<file path="config.mk">
export PLATFORM = ihp-sg13g2
export DESIGN_NAME = johnson_decoder_monitor
export DESIGN_NICKNAME = d
export VERILOG_FILES = /design/src/rtl/johnson_pkg.sv /design/src/rtl/johnson_decode.sv /design/src/rtl/johnson_decoder_monitor.sv
export SDC_FILE = /design/constraint.sdc
export NUM_CORES = 1
export LEC_CHECK = 0
export BUFFER_PORTS_ARGS = -buffer_cell sg13g2_buf_4
export CAP_MARGIN = 30
export CELL_PAD_IN_SITES_DETAIL_PLACEMENT = 0
export CELL_PAD_IN_SITES_GLOBAL_PLACEMENT = 2
export CORE_MARGIN = 22
export CORE_UTILIZATION = 35
export DETAILED_ROUTE_END_ITERATION = 7
export MAX_ROUTING_LAYER = Metal4
export PLACE_DENSITY = 0.84
export SLEW_MARGIN = 40
export SYNTH_ARGS = -nofsm -noshare
export SYNTH_HDL_FRONTEND = slang
export SYNTH_SLANG_ARGS = --single-unit
</file>
<file path="constraint.sdc">
create_clock -name clk -period 1.7 [get_ports clk]
set_clock_uncertainty 0.1 [all_clocks]
set_input_delay 0.34 -clock clk [delete_from_list [all_inputs] [get_ports clk]]
set_output_delay 0.34 -clock clk [all_outputs]
set_load 0.005 [all_outputs]
</file>
<file path="src/rtl/johnson_pkg.sv">
// rtl/johnson_pkg.sv - shared types and Johnson-code helpers for the decoder monitor
package johnson_pkg;

    typedef enum logic {
        ACQUIRE = 1'b0,
        LOCKED  = 1'b1
    } jstate_e;

    // Helpers take words zero-extended to this width plus the live width.
    localparam int JC_MAXW = 64;

    function automatic logic [JC_MAXW-1:0] low_mask(input int w);
        logic [JC_MAXW-1:0] m;
        m = (w >= JC_MAXW) ? '1 : ((JC_MAXW'(1) << w) - JC_MAXW'(1));
        return m;
    endfunction

    function automatic int popcount(input logic [JC_MAXW-1:0] v, input int w);
        return $countones(v & low_mask(w));
    endfunction

    // A legal word is a run of ones (MSB=0) or zeros (MSB=1) anchored at the LSB.
    function automatic logic johnson_legal(input logic [JC_MAXW-1:0] c, input int w);
        logic [JC_MAXW-1:0] sh;
        logic [JC_MAXW-1:0] t;
        sh = c >> (w - 1);
        t  = sh[0] ? (~c & low_mask(w)) : (c & low_mask(w));
        return (t & (t + JC_MAXW'(1))) == '0;
    endfunction

endpackage

</file>
<file path="src/rtl/johnson_decode.sv">
// rtl/johnson_decode.sv - combinational Johnson legality check and index decode
module johnson_decode
    import johnson_pkg::*;
#(
    parameter int N = 4,
    localparam int IW = $clog2(2 * N)
) (
    input  logic [N-1:0]  jc_in,
    output logic          legal,
    output logic [IW-1:0] idx
);

    localparam int IW1 = IW + 1;

    logic [JC_MAXW-1:0] cw;
    logic [IW1-1:0]     pc;
    logic [IW1-1:0]     dec;

    assign cw    = JC_MAXW'(jc_in);
    assign pc    = IW1'(popcount(cw, N));
    // Second half of the cycle counts down as the zeros fill in from the LSB.
    assign dec   = jc_in[N-1] ? (IW1'(2 * N) - pc) : pc;
    assign idx   = dec[IW-1:0];
    assign legal = johnson_legal(cw, N);

endmodule

</file>
<file path="src/rtl/johnson_decoder_monitor.sv">
// rtl/johnson_decoder_monitor.sv - Johnson decode, sequence lock and error counting
module johnson_decoder_monitor
    import johnson_pkg::*;
#(
    parameter int N          = 4,
    parameter int LOCK_CNT   = 4,
    parameter int ALLOW_HOLD = 1,
    parameter int ECW        = 8,
    localparam int IW        = $clog2(2 * N)
) (
    input  logic           clk,
    input  logic           rst_n,
    input  logic           jc_valid,
    input  logic [N-1:0]   jc_in,
    input  logic           err_clr,
    output logic [IW-1:0]  idx,
    output logic           idx_valid,
    output logic           locked,
    output logic           illegal_err,
    output logic           seq_err,
    output logic [ECW-1:0] err_cnt
);

    localparam logic [7:0]    LOCK_MAX = 8'(LOCK_CNT);
    localparam logic [IW-1:0] IDX_LAST = IW'(2 * N - 1);

    jstate_e        state_q, state_d;
    logic [IW-1:0]  idx_q, idx_d;
    logic           idx_valid_q, idx_valid_d;
    logic           have_ref_q, have_ref_d;
    logic [7:0]     good_q, good_d;
    logic           illegal_q, illegal_d;
    logic           seq_q, seq_d;
    logic [ECW-1:0] err_q, err_d;

    logic           dec_legal;
    logic [IW-1:0]  dec_idx;
    logic [IW-1:0]  idx_inc;
    logic           good_step;
    logic           err_event;

    johnson_decode #(.N(N)) u_decode (
        .jc_in (jc_in),
        .legal (dec_legal),
        .idx   (dec_idx)
    );

    assign idx_inc   = (idx_q == IDX_LAST) ? '0 : idx_q + IW'(1);
    assign good_step = have_ref_q &&
                       ((dec_idx == idx_inc) || ((ALLOW_HOLD != 0) && (dec_idx == idx_q)));

    always_comb begin
        state_d     = state_q;
        idx_d       = idx_q;
        idx_valid_d = 1'b0;
        have_ref_d  = have_ref_q;
        good_d      = good_q;
        illegal_d   = 1'b0;
        seq_d       = 1'b0;
        if (jc_valid) begin
            if (dec_legal) begin
                idx_d       = dec_idx;
                idx_valid_d = 1'b1;
                have_ref_d  = 1'b1;
                if (good_step) begin
                    good_d = (good_q >= LOCK_MAX) ? LOCK_MAX : good_q + 8'd1;
                    if (good_d == LOCK_MAX) begin
                        state_d = LOCKED;
                    end
                end else begin
                    good_d = 8'd0;
                    if (state_q == LOCKED) begin
                        seq_d   = 1'b1;
                        state_d = ACQUIRE;
                    end
                end
            end else begin
                illegal_d  = 1'b1;
                have_ref_d = 1'b0;
                good_d     = 8'd0;
                state_d    = ACQUIRE;
            end
        end
    end

    assign err_event = illegal_d | seq_d;

    // A clear that coincides with a fresh error still records that error.
    always_comb begin
        err_d = err_q;
        if (err_clr) begin
            err_d = err_event ? ECW'(1) : '0;
        end else if (err_event && (err_q != '1)) begin
            err_d = err_q + ECW'(1);
        end
    end

    always_ff @(posedge clk) begin
        if (!rst_n) begin
            state_q     <= ACQUIRE;
            idx_q       <= '0;
            idx_valid_q <= 1'b0;
            have_ref_q  <= 1'b0;
            good_q      <= 8'd0;
            illegal_q   <= 1'b0;
            seq_q       <= 1'b0;
            err_q       <= '0;
        end else begin
            state_q     <= state_d;
            idx_q       <= idx_d;
            idx_valid_q <= idx_valid_d;
            have_ref_q  <= have_ref_d;
            good_q      <= good_d;
            illegal_q   <= illegal_d;
            seq_q       <= seq_d;
            err_q       <= err_d;
        end
    end

    assign idx         = idx_q;
    assign idx_valid   = idx_valid_q;
    assign locked      = (state_q == LOCKED);
    assign illegal_err = illegal_q;
    assign seq_err     = seq_q;
    assign err_cnt     = err_q;

endmodule
</file>
Word level (Yosys, flattened, before mapping)

Cells that the tools add are included.

Bits of input ports: 8
Output and inout port bits: 15
Flip-flop bits (word level): 24
Word-level logic and storage cells: 53

Mux-type cells: 19
Eq/ne operators: 6
Reduce and logical (&&, ||, !) cells: 8
Add/subtract/negate cells: 8
Bitwise gates (word level): 3
Order comparisons: 1

Operators with widths:

| cell                                                               | count |
|---|---|
| logical NOT 64 bit                                                 | 1 |
| 2-to-1 mux 8 bit                                                   | 5 |
| adder 8 x 1 -> 8 bit (second input constant)                       | 2 |
| 2-to-1 mux 1 bit                                                   | 11 |
| equality test 8 x 3 -> 1 bit (second input constant)               | 1 |
| greater-or-equal comparator 8 x 3 -> 1 bit (second input constant) | 1 |
| inequality test 8 bit (second input constant)                      | 1 |
| equality test 3 bit                                                | 2 |
| 2-to-1 mux 3 bit                                                   | 2 |
| AND reduction 2 bit                                                | 3 |
| adder 4 x 1 -> 5 bit (second input constant)                       | 1 |
| bitwise AND 4 x 5 -> 5 bit                                         | 1 |
| adder 1 x 1 -> 2 bit                                               | 2 |
| 2-to-1 mux 4 bit                                                   | 1 |
| inverter 4 bit                                                     | 1 |
| adder 2 x 2 -> 3 bit                                               | 1 |
| adder 3 x 1 -> 3 bit (second input constant)                       | 1 |
| equality test 3 bit (second input constant)                        | 1 |
| inequality test 3 x 2 -> 1 bit (second input constant)             | 1 |
| subtractor 1 x 3 -> 3 bit (first input constant)                   | 1 |
| logical AND 1 bit                                                  | 2 |
| nonzero test 2 bit                                                 | 1 |
| logical OR 1 bit                                                   | 1 |
| OR 1 bit                                                           | 1 |

Longest topological paths before layout

Gate-level depths: netlist of the first run.

Word-level depth: 14
Gate-level depth with buffers: 9

Cells and area by module

A second synthesis of the first run with hierarchy kept.

Cell total of the unflattened synthesis: 125
Area, all modules: 1925.0 µm²

By module, submodules not included:

| module                  | area each (µm²) | instances | cells an instance |
|---|---|---|---|
| johnson_decoder_monitor | 1790.7          | 1         | 112 |
| johnson_decode          | 134.3           | 1         | 13 |

Worst setup path after synthesis of the first run

Ideal clock, no wire load.

Kind: input to register
Start point: input jc_in[3]
End point: register err_q[1], in the netlist err_cnt[1]
Setup time: 0.122 ns
Setup slack: 0.156 ns
Cell stages on the path: 9
Data arrival time: 1.323 ns
Path through: buf_8 -> xnor2_1 -> xor2_1 -> nand2_1 -> mux2_2 -> and3_1 -> buf_4 -> o21ai_1 -> mux2_1

Longest elaborated chain between the ends: 13
Elaborated cells between the ends (all ways): 21
Those cells by class: 4 x add/sub; 2 x eq/ne; 7 x mux; 3 x bitwise; 5 x reduce/logical

Ends and longest elaborated chain:

| element                                    | line                           | text |
|---|---|---|
| from (decl)                                | johnson_decoder_monitor.sv:14  | `input logic [N-1:0] jc_in,` |
| adder 1 x 1 -> 2 bit (not written as such) | johnson_pkg.sv:19              | `return $countones(v & low_mask(w));` |
| adder 2 x 2 -> 3 bit (not written as such) | johnson_pkg.sv:19              |  |
| subtractor 1 x 3 -> 3 bit                  | johnson_decode.sv:22           | `assign dec = jc_in[N-1] ? (IW1'(2 * N) - pc) : pc;` |
| 2-to-1 mux 3 bit                           | johnson_decode.sv:22           |  |
| equality test 3 bit                        | johnson_decoder_monitor.sv:50  | `((dec_idx == idx_inc) \|\| ((ALLOW_HOLD != 0) && (dec_idx == idx_q)));` |
| logical OR 1 bit                           | johnson_decoder_monitor.sv:50  |  |
| logical AND 1 bit                          | johnson_decoder_monitor.sv:49  | `assign good_step = have_ref_q &&` |
| 2-to-1 mux 1 bit                           | johnson_decoder_monitor.sv:65  | `if (good_step) begin` |
| 2-to-1 mux 1 bit                           | johnson_decoder_monitor.sv:61  | `if (dec_legal) begin` |
| 2-to-1 mux 1 bit                           | johnson_decoder_monitor.sv:60  | `if (jc_valid) begin` |
| OR 1 bit (*)                               | johnson_decoder_monitor.sv:86  | `assign err_event = illegal_d \| seq_d;` |
| logical AND 1 bit (*)                      | johnson_decoder_monitor.sv:93  | `end else if (err_event && (err_q != '1)) begin` |
| nonzero test 2 bit (no source line) (*)    | -                              |  |
| to (signal assigned)                       | johnson_decoder_monitor.sv:116 | `err_q <= err_d;` |
| to (decl)                                  | johnson_decoder_monitor.sv:34  | `logic [ECW-1:0] err_q, err_d;` |

Mark *: on every way between the ends. The rest lies on a longest branch, timed or not.
A chain may end at the register's enable or synchronous reset.

Worst setup path after layout of the first run

Start point: input jc_in[2]
End point: register err_q[3], in the netlist err_cnt[3]

The elaborated chain is that of the path after synthesis.

==> reports/qor.txt, run 1 <==
Post-synthesis sequential area ratio: 43.3%
Die height: 122 µm
Worst rel slew slack: 91.0%
Initial antenna violation count: 0
R2R depth: 7
Internal: 767 µW
Synth-to-layout area growth: 24.4%
Antenna Cells: 0
Sw Share: 17.1%
# clock sinks: 19
Hold WC Path Type: flop to flop
Layout cell share with drive strength beyond 1: 15.7%
Startpoint Class: input pin
CTS root buf: buf_4
Synth Area per Inst: 15.2 µm²
Post-CTS Setup Inserts: 0
CP required: 1.67 ns
Ys Warns: 1
Core area: 5910 µm²
Kind of cell adding the most delay to the critical path: compound AO/OA/AOI/OAI gates
Arrival time at the worst endpoint: 1.52 ns
Psw: 158 µW
Reg power frac: 67.3%
WHS Path Cells: 1
CTS resizes: 0
Row count: 20
Synth top area cells: dfrbpq_1, and2_1, a21oi_1
Hpwl dp: 3210 µm
Worst-Margin Slew: 0.226 ns
Main flop type after synthesis: dfrbpq_1
CTS Buf Count: 5
Ports: 23
Clock buffer depth: 2
Count of pins over their slew limit: 0
Hold Fails Final Rpt: 0
Synth cell types: 28
Largest net degree at the start of global routing: 9
Die area: 15,000 µm²
Final Cell Area: 2670 µm²
Max-fanout violation count: 0
Crit path largest cell delay: 0.21 ns
Skew-Pair Late Insertion Delay: 0.19 ns
Fin worst setup slack: 0.153 ns
Stages on the worst setup path: 8
Critical path capture point type: flop
# nets final: 200
Worst-path fanout max: 7
Post-place setup slack: -0.0289 ns
PD cells: 346 nW/µm²
Critical path's slowest cell: o21ai_1
CP cell instances: buf_4, a21oi_1, o21ai_1, nand3b_1, mux2_2, and3_1, o21ai_1, mux2_1
Initial DRC count: 66
Routability cong.: 0.553
PortBufs: 22
Routed Wire Length: 4010 µm
Placed Cells: 185
Vias in the first global route: 1,071
Clock power share: 23.0%
Top-area cell type share of the netlist area: 43.3%
Initial Util: 36.3%
Synth area leader: dfrbpq_1
Cells after Synth: 141
CP Class: input pin to flop
First-pass GRT wire length: 6280 µm
Max_cap viols: 0
Fin crit share: 91.0%
# Taps: 0
Clock slew at reported path FFs: 0.04 ns
RSZ-0062 raised after global routing: no
Post-route ant nets: 0
Die width: 122 µm
Post-DR vias/cell: 5.53
CTS tree: done
Fillers: 391
Count leader, synth: dfrbpq_1
WP buf/inv: 1
Most used cell, CP: o21ai_1
Post-CTS Hold Buffers: 0
Synth cell count leaders: dfrbpq_1, and2_1, a21oi_1, nor2_1
Drt wl/cell: 21.0 µm
Tot GR Track Use: 5.44%
Flops & latches, synth: 19
Finish-stage setup viols: 0
DRC viols: 0
Non-filler cells, final: 191
Post-synthesis cell area: 2150 µm²
Leakage: 210 nW
Status: finished, final reports clean
Grt total ovfl: 0
CTS H-tree depth: 2
First-pass DRT Iterations: 4
Combinational Power Share: 9.8%
Vias: 1,057
Sum of negative setup slack: 0 ns
Min Clock Period, post-route: 1.55 ns
Fmax: 0.646 GHz
Worst VDD drop: 1970 µV
Post-placement cell area: 2600 µm²
==> cells by family after synthesis <==
family                 after synthesis  synth area share (%)
buffers and inverters               11                  4.64
XOR/XNOR                             5                  3.38
multiplexers                         6                  5.15
other                                1                 0.338
AO/OA/AOI/OAI                       29                  13.2
flip-flops                          19                  43.3
AND/OR/NAND/NOR                     70                  30.0
==> final cells by class <==
| cell class | count | area (µm²) | share of cell area, % |
|---|---|---|---|
| repair buffers | 30 | 377 | 14.1 |
| multi-input cells | 110 | 1110 | 41.6 |
| clock buffers | 5 | 72.6 | 2.71 |
| flip-flops and latches | 19 | 931 | 34.8 |
| inverters | 7 | 38.1 | 1.42 |
| clock inverters | 1 | 5.44 | 0.204 |
| tie cells | 19 | 138 | 5.16 |
==> flip-flops by register name, summed over array words and instances, names as in the netlist <==
signal,flops
err_cnt,8
good_q,3
have_ref_q,1
idx,3
idx_valid,1
illegal_err,1
locked,1
seq_err,1
==> layout by cell type, fill, tap and decap left out, types with 2 or more instances in the layout <==
| master | synthesis | layout |
|---|---|---|
| a21oi_1 | 13 | 13 |
| buf_4 | 2 | 27 |
| mux2_1 | 5 | 5 |
| dfrbpq_1 | 19 | 19 |
| a221oi_1 | 2 | 2 |
| nand3b_1 | 3 | 3 |
| nand2_1 | 12 | 12 |
| and3_1 | 5 | 5 |
| and2_1 | 14 | 14 |
| nor2b_1 | 4 | 4 |
| nor3_1 | 3 | 3 |
| inv_1 | 7 | 8 |
| nand2b_1 | 4 | 4 |
| nand3_1 | 5 | 5 |
| nor2_1 | 13 | 13 |
| o21ai_1 | 12 | 12 |
| nor4_1 | 3 | 3 |
| buf_1 | 0 | 8 |
| tiehi | 1 | 19 |
| and4_1 | 2 | 2 |
| xor2_1 | 3 | 3 |
| xnor2_1 | 2 | 2 |
==> through the flow <==
stage	hold slack, ns	power, mW	utilization (%)
after floorplan	0.189	0.684	-
after detailed placement	0.217	0.720	43.9
after CTS	0.217	0.935	45.2
after global routing	0.222	0.959	45.2
after global placement	0.211	0.718	43.9
final	0.222	0.925	45.2
==> path summary, 6_finish.rpt <==
| kind | slack [ns] | end | from |
|---|---|---|---|
| worst min register to register | 0.22 | seq_err$_SDFF_PN0_ | locked$_SDFFE_PN0P_ |
| worst min-delay path | 0.22 | seq_err$_SDFF_PN0_ | locked$_SDFFE_PN0P_ |
| worst max register to register | 0.18 | err_cnt[3]$_SDFFE_PN0P_ | idx[2]$_SDFFE_PN0P_ |
| worst max-delay path | 0.15 | err_cnt[3]$_SDFFE_PN0P_ | jc_in[2] |
==> layer usage <==
layer	up-vias	track usage, %	routed length [µm]
Metal4	0	0	53
Metal3	18	5.96	1710
Metal1	581	-	-
Metal2	458	10.2	2240
Metal5	-	-	0
==> power by group through the flow <==
stage	combinational, mW	clock [mW]	sequential (mW)
after floorplan	0.0561	0	0.628
after global placement	0.0886	0	0.629
after detailed placement	0.0902	0	0.630
after CTS	0.0905	0.222	0.622
after global routing	0.0999	0.236	0.623
final	0.0904	0.212	0.623
(Power assumes the default switching activity.)
==> run 2, diff against run 1 <==
--- a/config.mk
+++ b/config.mk
@@ -10,11 +10,12 @@
 export CELL_PAD_IN_SITES_DETAIL_PLACEMENT = 0
 export CELL_PAD_IN_SITES_GLOBAL_PLACEMENT = 2
 export CORE_MARGIN = 22
-export CORE_UTILIZATION = 35
+export CORE_UTILIZATION = 34
 export DETAILED_ROUTE_END_ITERATION = 7
 export MAX_ROUTING_LAYER = Metal4
-export PLACE_DENSITY = 0.84
+export PLACE_DENSITY = 0.83
 export SLEW_MARGIN = 40
 export SYNTH_ARGS = -nofsm -noshare
 export SYNTH_HDL_FRONTEND = slang
+export SYNTH_HIERARCHICAL = 1
 export SYNTH_SLANG_ARGS = --single-unit
==> constraint.sdc (replaced) <==
create_clock -name clk -period 1.7 [get_ports clk]
set_clock_uncertainty 0.1 [all_clocks]
set_input_delay 0.085 -clock clk [delete_from_list [all_inputs] [get_ports clk]]
set_output_delay 0.085 -clock clk [all_outputs]
set_load 0.005 [all_outputs]
==> run 2 against run 1 <==
Compared with the run above: worst setup slack better by 0.016 ns; maximum frequency rose by 1.1%; register-to-register slack about the same; hold slack got worse by 0.19 ns; die area is 5.0% lower; clock-buffer cell count unchanged; utilization increased by 2.0 points; sequential power about the same; critical path depth shrank 1; final area fell by 5.0%; synthesized area shrank 10%; largest cell class is now registers.
==> reports/qor.txt, run 2 <==
Status: finished, final reports clean (unchanged)
RSZ-0062 raised after global routing: no (unchanged)
Synth Area per Inst: 15.4 µm² (was 15.2 µm²)
Most common cell after layout, fill and taps aside: buf_4 (unchanged)
Combinational Power Share: 11.4% (was 9.8%)
DRC viols: 0 (unchanged)
Row count: 19 (was 20)
Psw: 164 µW (was 158 µW)
CTS Buf Count: 5 (unchanged)
CTS H-tree depth: 2 (unchanged)
CTS root buf: buf_4 (unchanged)
Synth-to-layout area growth: 32.0% (was 24.4%)
Sw Share: 17.4% (was 17.1%)
Core area: 5380 µm² (was 5910 µm²)
Max-fanout violation count: 0 (unchanged)
Hold WC Path Type: input pin to flop (was flop to flop)
CP Class: flop to flop (was input pin to flop)
Cells after Synth: 125 (was 141)
Routed Wire Length: 3620 µm (was 4010 µm)
Die width: 119 µm (was 122 µm)
Clock slew at reported path FFs: 0.04 ns (about the same)
Register area: 931 µm² (unchanged)
Drt wl/cell: 20.2 µm (was 21.0 µm)
# Taps: 0 (unchanged)
Post-route ant nets: 0 (unchanged)
Worst VDD drop: 2220 µV (was 1970 µV)
Min Clock Period, post-route: 1.53 ns (was 1.55 ns)
Tot GR Track Use: 5.39% (was 5.44%)
Hold Fails Final Rpt: 0 (unchanged)
Arrival time at the worst endpoint: 1.50 ns (was 1.52 ns)
Synth cell count leaders: dfrbpq_1, a21oi_1, o21ai_1 (was dfrbpq_1, and2_1, a21oi_1, nor2_1)
Die area: 14,200 µm² (was 15,000 µm²)
Leakage: 188 nW (was 210 nW)
Count of pins over their slew limit: 0 (unchanged)
Vias in the first global route: 1,022 (was 1,071)
WHS Path Cells: 3 (was 1)
Fillers: 336 (was 391)
Commonest non-fill, non-tap cells in the layout: buf_4, dfrbpq_1, tiehi (unchanged)
Clock power share: 22.6% (was 23.0%)
Ys Warns: 4 (was 1)
Internal: 779 µW (was 767 µW)
Synth top area cells: dfrbpq_1, a21oi_1, o21ai_1 (was dfrbpq_1, and2_1, a21oi_1)
Non-filler cells, final: 179 (was 191)
Initial antenna violation count: 0 (unchanged)
CP required: 1.67 ns (about the same)
Flops & latches, synth: 19 (unchanged)
Startpoint Class: flop (was input pin)
Finish-stage setup viols: 0 (unchanged)
Max_cap viols: 0 (unchanged)
First-pass DRT Iterations: 5 (was 4)
Critical path capture point type: flop (unchanged)
Synth cell types: 26 (was 28)
Ports: 23 (unchanged)
Reg power frac: 66.1% (was 67.3%)
First-pass GRT wire length: 6020 µm (was 6280 µm)
# clock sinks: 19 (unchanged)
Max reg flops: 8 (unchanged)
Initial DRC count: 73 (was 66)
Initial Util: 35.8% (was 36.3%)
R2R depth: 7 (unchanged)
Hold WS: 0.0301 ns (was 0.222 ns)
Largest net degree at the start of global routing: 9 (unchanged)
Placed Cells: 170 (was 185)
Post-CTS Setup Inserts: 0 (unchanged)
Antenna Cells: 0 (unchanged)
Sum of negative setup slack: 0 ns (unchanged)
Post-synthesis cell area: 1930 µm² (was 2150 µm²)
Post-place setup slack: 0.0230 ns (was -0.0289 ns)
Worst-path fanout max: 4 (was 7)
Routability cong.: 0.579 (was 0.553)
Fmax: 0.653 GHz (was 0.646 GHz)
Skew-Pair Late Insertion Delay: 0.19 ns (about the same)
Vias: 967 (was 1,057)
Count leader, synth: dfrbpq_1 (unchanged)
Multi-input logic area: 929 µm² (was 1110 µm²)
Die height: 119 µm (was 122 µm)
PD cells: 371 nW/µm² (was 346 nW/µm²)
# nets final: 188 (was 200)
PortBufs: 22 (unchanged)
CTS tree: done (unchanged)
Worst rel slew slack: 91.1% (was 91.0%)
Synth area leader: dfrbpq_1 (unchanged)
Top-area cell type share of the netlist area: 48.4% (was 43.3%)
Worst-Margin Slew: 0.222 ns (was 0.226 ns)
Clock buffer depth: 2 (unchanged)
Main flop type after synthesis: dfrbpq_1 (unchanged)
Post-synthesis sequential area ratio: 48.4% (was 43.3%)
Post-DR vias/cell: 5.40 (was 5.53)
Fin worst setup slack: 0.170 ns (was 0.153 ns)
Grt total ovfl: 0 (unchanged)
Layout cell share with drive strength beyond 1: 15.6% (was 15.7%)
Power, Total: 943 µW (was 925 µW)
Fin crit share: 90.0% (was 91.0%)
Hpwl dp: 2870 µm (was 3210 µm)
[run 2: worst max-delay path, stage by stage, from the launching register on]
cell,delay (ns)
dfrbpq_1,0.21
xnor2_1,0.16
mux2_1,0.20
a221oi_1,0.23
o21ai_1,0.14
buf_1,0.12
o21ai_1,0.11
and3_1,0.13
[run 2: power groups by stage]
| stage | sequential [mW] | combinational, mW | clock, mW |
|---|---|---|---|
| 3_5_place_dp | 0.630 | 0.102 | 0 |
| 5_1_grt | 0.623 | 0.121 | 0.236 |
| 2_1_floorplan | 0.629 | 0.0614 | 0 |
| 4_1_cts | 0.623 | 0.106 | 0.219 |
| 3_3_place_gp | 0.630 | 0.101 | 0 |
| 6_report | 0.623 | 0.107 | 0.213 |
[run 2: what timing repair did]
item	4_1_cts	5_1_grt
hold buffers	3	0
gates resized for setup	0	0
hold endpoints to repair	4	0
[run 2: final cells by class]
class / count / share of cell area (%)
tie cells: 19 / 5.43
inverters: 8 / 1.71
clock buffers: 5 / 2.86
clock inverters: 1 / 0.214
multi-input cells: 95 / 36.6
repair buffers: 32 / 16.6
flip-flops and latches: 19 / 36.6
[run 2: cell families after synthesis]
| family | after synthesis | synth area share [%] |
|---|---|---|
| compound gates | 33 | 16.4 |
| xor+xnor | 7 | 5.28 |
| buf+inv | 10 | 3.02 |
| flops | 19 | 48.4 |
| mux | 1 | 0.943 |
| other cells | 1 | 0.377 |
| simple gates | 54 | 25.6 |
[run 2: per-stage QoR]
stage	area [µm²]	utilization, %
2_1_floorplan	2060	-
3_3_place_gp	2410	44.9
3_5_place_dp	2410	44.9
4_1_cts	2540	47.2
5_1_grt	2540	47.2
6_report	2540	47.2
[run 2: metal layers]
layer   wire [µm]  global-route usage [%]
Metal4         33                       0
Metal5          0                       -
Metal2       2070                    10.0
Metal3       1510                    5.96
[run 2: worst paths after layout]
check | startpoint | endpoint | slack, ns
setup / recovery | idx[2]$_SDFFE_PN0P_ | err_cnt[6]$_SDFFE_PN0P_ | 0.17
hold reg to reg | good_q[1]$_SDFFE_PN0P_ | good_q[1]$_SDFFE_PN0P_ | 0.20
hold / removal | err_clr | err_cnt[7]$_SDFFE_PN0P_ | 0.03
setup reg to reg | idx[2]$_SDFFE_PN0P_ | err_cnt[6]$_SDFFE_PN0P_ | 0.17
==> run 3, diff against run 2 <==
--- a/config.mk
+++ b/config.mk
@@ -13,7 +13,7 @@
 export CORE_UTILIZATION = 34
 export DETAILED_ROUTE_END_ITERATION = 7
 export MAX_ROUTING_LAYER = Metal4
-export PLACE_DENSITY = 0.83
+export PLACE_DENSITY_LB_ADDON = 0.1
 export SLEW_MARGIN = 40
 export SYNTH_ARGS = -nofsm -noshare
 export SYNTH_HDL_FRONTEND = slang
==> run 3 against run 2 <==
Compared with the run above: final area down 0.36%; maximum frequency down 2.0%; critical path type unchanged; sequential share of layout area grew 0.13 points.
==> reports/qor.txt, run 3 (synthesized netlist as in run 2, its figures left out) <==
Status: finished, final reports clean (unchanged)
Min Clock Period, post-route: 1.56 ns (was 1.53 ns)
Count of pins over their slew limit: 0 (unchanged)
Worst-path fanout max: 7 (was 4)
DRC viols: 0 (unchanged)
Startpoint Class: flop (unchanged)
Grt total ovfl: 0 (unchanged)
Post-DR vias/cell: 5.31 (was 5.40)
Worst VDD drop: 3450 µV (was 2220 µV)
R2R depth: 6 (was 7)
Power, Total: 942 µW (was 943 µW)
PD cells: 372 nW/µm² (was 371 nW/µm²)
R2R Setup Slk: 0.14 ns (was 0.17 ns)
# clock sinks: 19 (unchanged)
Final Util: 47.1% (was 47.2%)
Initial antenna violation count: 0 (unchanged)
Vias in the first global route: 1,000 (was 1,022)
CTS H-tree depth: 2 (unchanged)
Clock buffer depth: 2 (unchanged)
Fin worst setup slack: 0.138 ns (was 0.170 ns)
Max_cap viols: 0 (unchanged)
Max reg flops: 8 (unchanged)
CTS resizes: 0 (unchanged)
Worst rel slew slack: 88.2% (was 91.1%)
Post-place setup slack: -0.0630 ns (was 0.0230 ns)
Hold EP: idx[2]$_SDFFE_PN0P_ (was err_cnt[7]$_SDFFE_PN0P_)
Die area: 14,200 µm² (unchanged)
Hold Fails Final Rpt: 0 (unchanged)
Metal2 WL: 2060 µm (was 2070 µm)
First-pass GRT wire length: 6100 µm (was 6020 µm)
Worst-Margin Slew: 0.297 ns (was 0.222 ns)
CTS tree: done (unchanged)
Post-CTS Setup Inserts: 0 (unchanged)
Layout cell share with drive strength beyond 1: 15.6% (unchanged)
Clock slew at reported path FFs: 0.04 ns (about the same)
Largest net degree at the start of global routing: 9 (unchanged)
Skew-Pair Late Insertion Delay: 0.19 ns (about the same)
Initial Util: 35.8% (unchanged)
WHS Path Cells: 3 (unchanged)
First-pass DRT Iterations: 4 (was 5)
Max Used Layer: Metal4 (unchanged)
CTS root buf: buf_4 (unchanged)
Arrival time at the worst endpoint: 1.54 ns (was 1.50 ns)
Fmax: 0.640 GHz (was 0.653 GHz)
# Taps: 0 (unchanged)
Max-fanout violation count: 0 (unchanged)
Hold WC Path Type: input pin to flop (unchanged)
Row count: 19 (unchanged)
Leakage: 188 nW (about the same)
Hold WS: 0.00697 ns (was 0.0301 ns)
R2r startpoint: idx[2]$_SDFFE_PN0P_ (unchanged)
Metal4 wire length: 47 µm (was 33 µm)
Hpwl dp: 2960 µm (was 2870 µm)
PortBufs: 22 (unchanged)
Post-route ant nets: 0 (unchanged)
CTS Buf Count: 5 (unchanged)
Commonest non-fill, non-tap cells in the layout: buf_4, dfrbpq_1, tiehi (unchanged)
Ports: 23 (unchanged)
Most common cell after layout, fill and taps aside: buf_4 (unchanged)
Synth-to-layout area growth: 31.5% (was 32.0%)
Die width: 119 µm (unchanged)
Antenna Cells: 0 (unchanged)
FF-to-FF End: err_cnt[6]$_SDFFE_PN0P_ (unchanged)
Core area: 5380 µm² (unchanged)
Fin crit share: 91.9% (was 90.0%)
Metal3 wire length: 1620 µm (was 1510 µm)
CP Class: flop to flop (unchanged)
Routability cong.: 0.595 (was 0.579)
Hold_sp: jc_in[3] (was err_clr)
Initial DRC count: 24 (was 73)
Vias: 950 (was 967)
Tot GR Track Use: 5.51% (was 5.39%)
Finish-stage setup viols: 0 (unchanged)
Sum of negative setup slack: 0 ns (unchanged)
Die height: 119 µm (unchanged)
RSZ-0062 raised after global routing: no (unchanged)
Critical path capture point type: flop (unchanged)
# nets final: 188 (unchanged)
Routed Wire Length: 3720 µm (was 3620 µm)
CP required: 1.68 ns (was 1.67 ns)
Post-CTS Hold Buffers: 2 (was 3)
Drt wl/cell: 20.8 µm (was 20.2 µm)
[run 3: changes by cell type in the layout (fill, tap and decap cells not counted)]
| cell | delta |
|---|---|
| buf_1 | +1 |
| dlygate4sd3_1 | -1 |
[run 3: area by class of cell]
class / count / area, µm²
sequential: 19 / 931
inverter: 8 / 43.5
clock inverter: 1 / 5.44
multi-input combinational: 95 / 929
timing repair buffer: 32 / 412
fill: 339 / 2850
clock buffer: 5 / 72.6
tie: 19 / 138
[run 3: power breakdown]
| part | internal, mW | switching [mW] | total (mW) |
|---|---|---|---|
| Sequential | 0.617 | 0.00644 | 0.623 |
| Clock | 0.110 | 0.102 | 0.212 |
| Combinational | 0.0510 | 0.0551 | 0.106 |
[run 3: layer usage]
layer   global-route usage (%)  up-vias
Metal3                    6.27        8
Metal1                       -      542
Metal4                       0        0
Metal2                    10.0      400
Metal5                       -        -
[run 3: per-stage QoR]
stage / std cells / area (µm²)
global route: 179 / 2530
global placement: 171 / 2420
detailed placement: 171 / 2420
finish: 179 / 2530
CTS: 179 / 2530
floorplan: 143 / 2060
[run 3: how the worst max path moves through the flow]
stage,startpoint,endpoint,slack [ns],cells after the start
after floorplan,jc_in[0],err_cnt[6]$_SDFFE_PN0P_,0.14,9
after global placement,jc_in[2],err_cnt[6]$_SDFFE_PN0P_,0.02,10
after detailed placement,jc_in[0],err_cnt[6]$_SDFFE_PN0P_,-0.06,10
after CTS,jc_in[0],err_cnt[6]$_SDFFE_PN0P_,0.14,10
after global routing,jc_in[0],err_cnt[5]$_SDFFE_PN0P_,0.006,11
final,idx[2]$_SDFFE_PN0P_,err_cnt[6]$_SDFFE_PN0P_,0.14,6
[run 3: worst max-delay path, stage by stage (launching register included)]
cell and delay, ns:
dfrbpq_1 0.21, xnor2_1 0.16, mux2_1 0.20, a221oi_1 0.23, o21ai_1 0.24, or4_1 0.23, and3_1 0.08
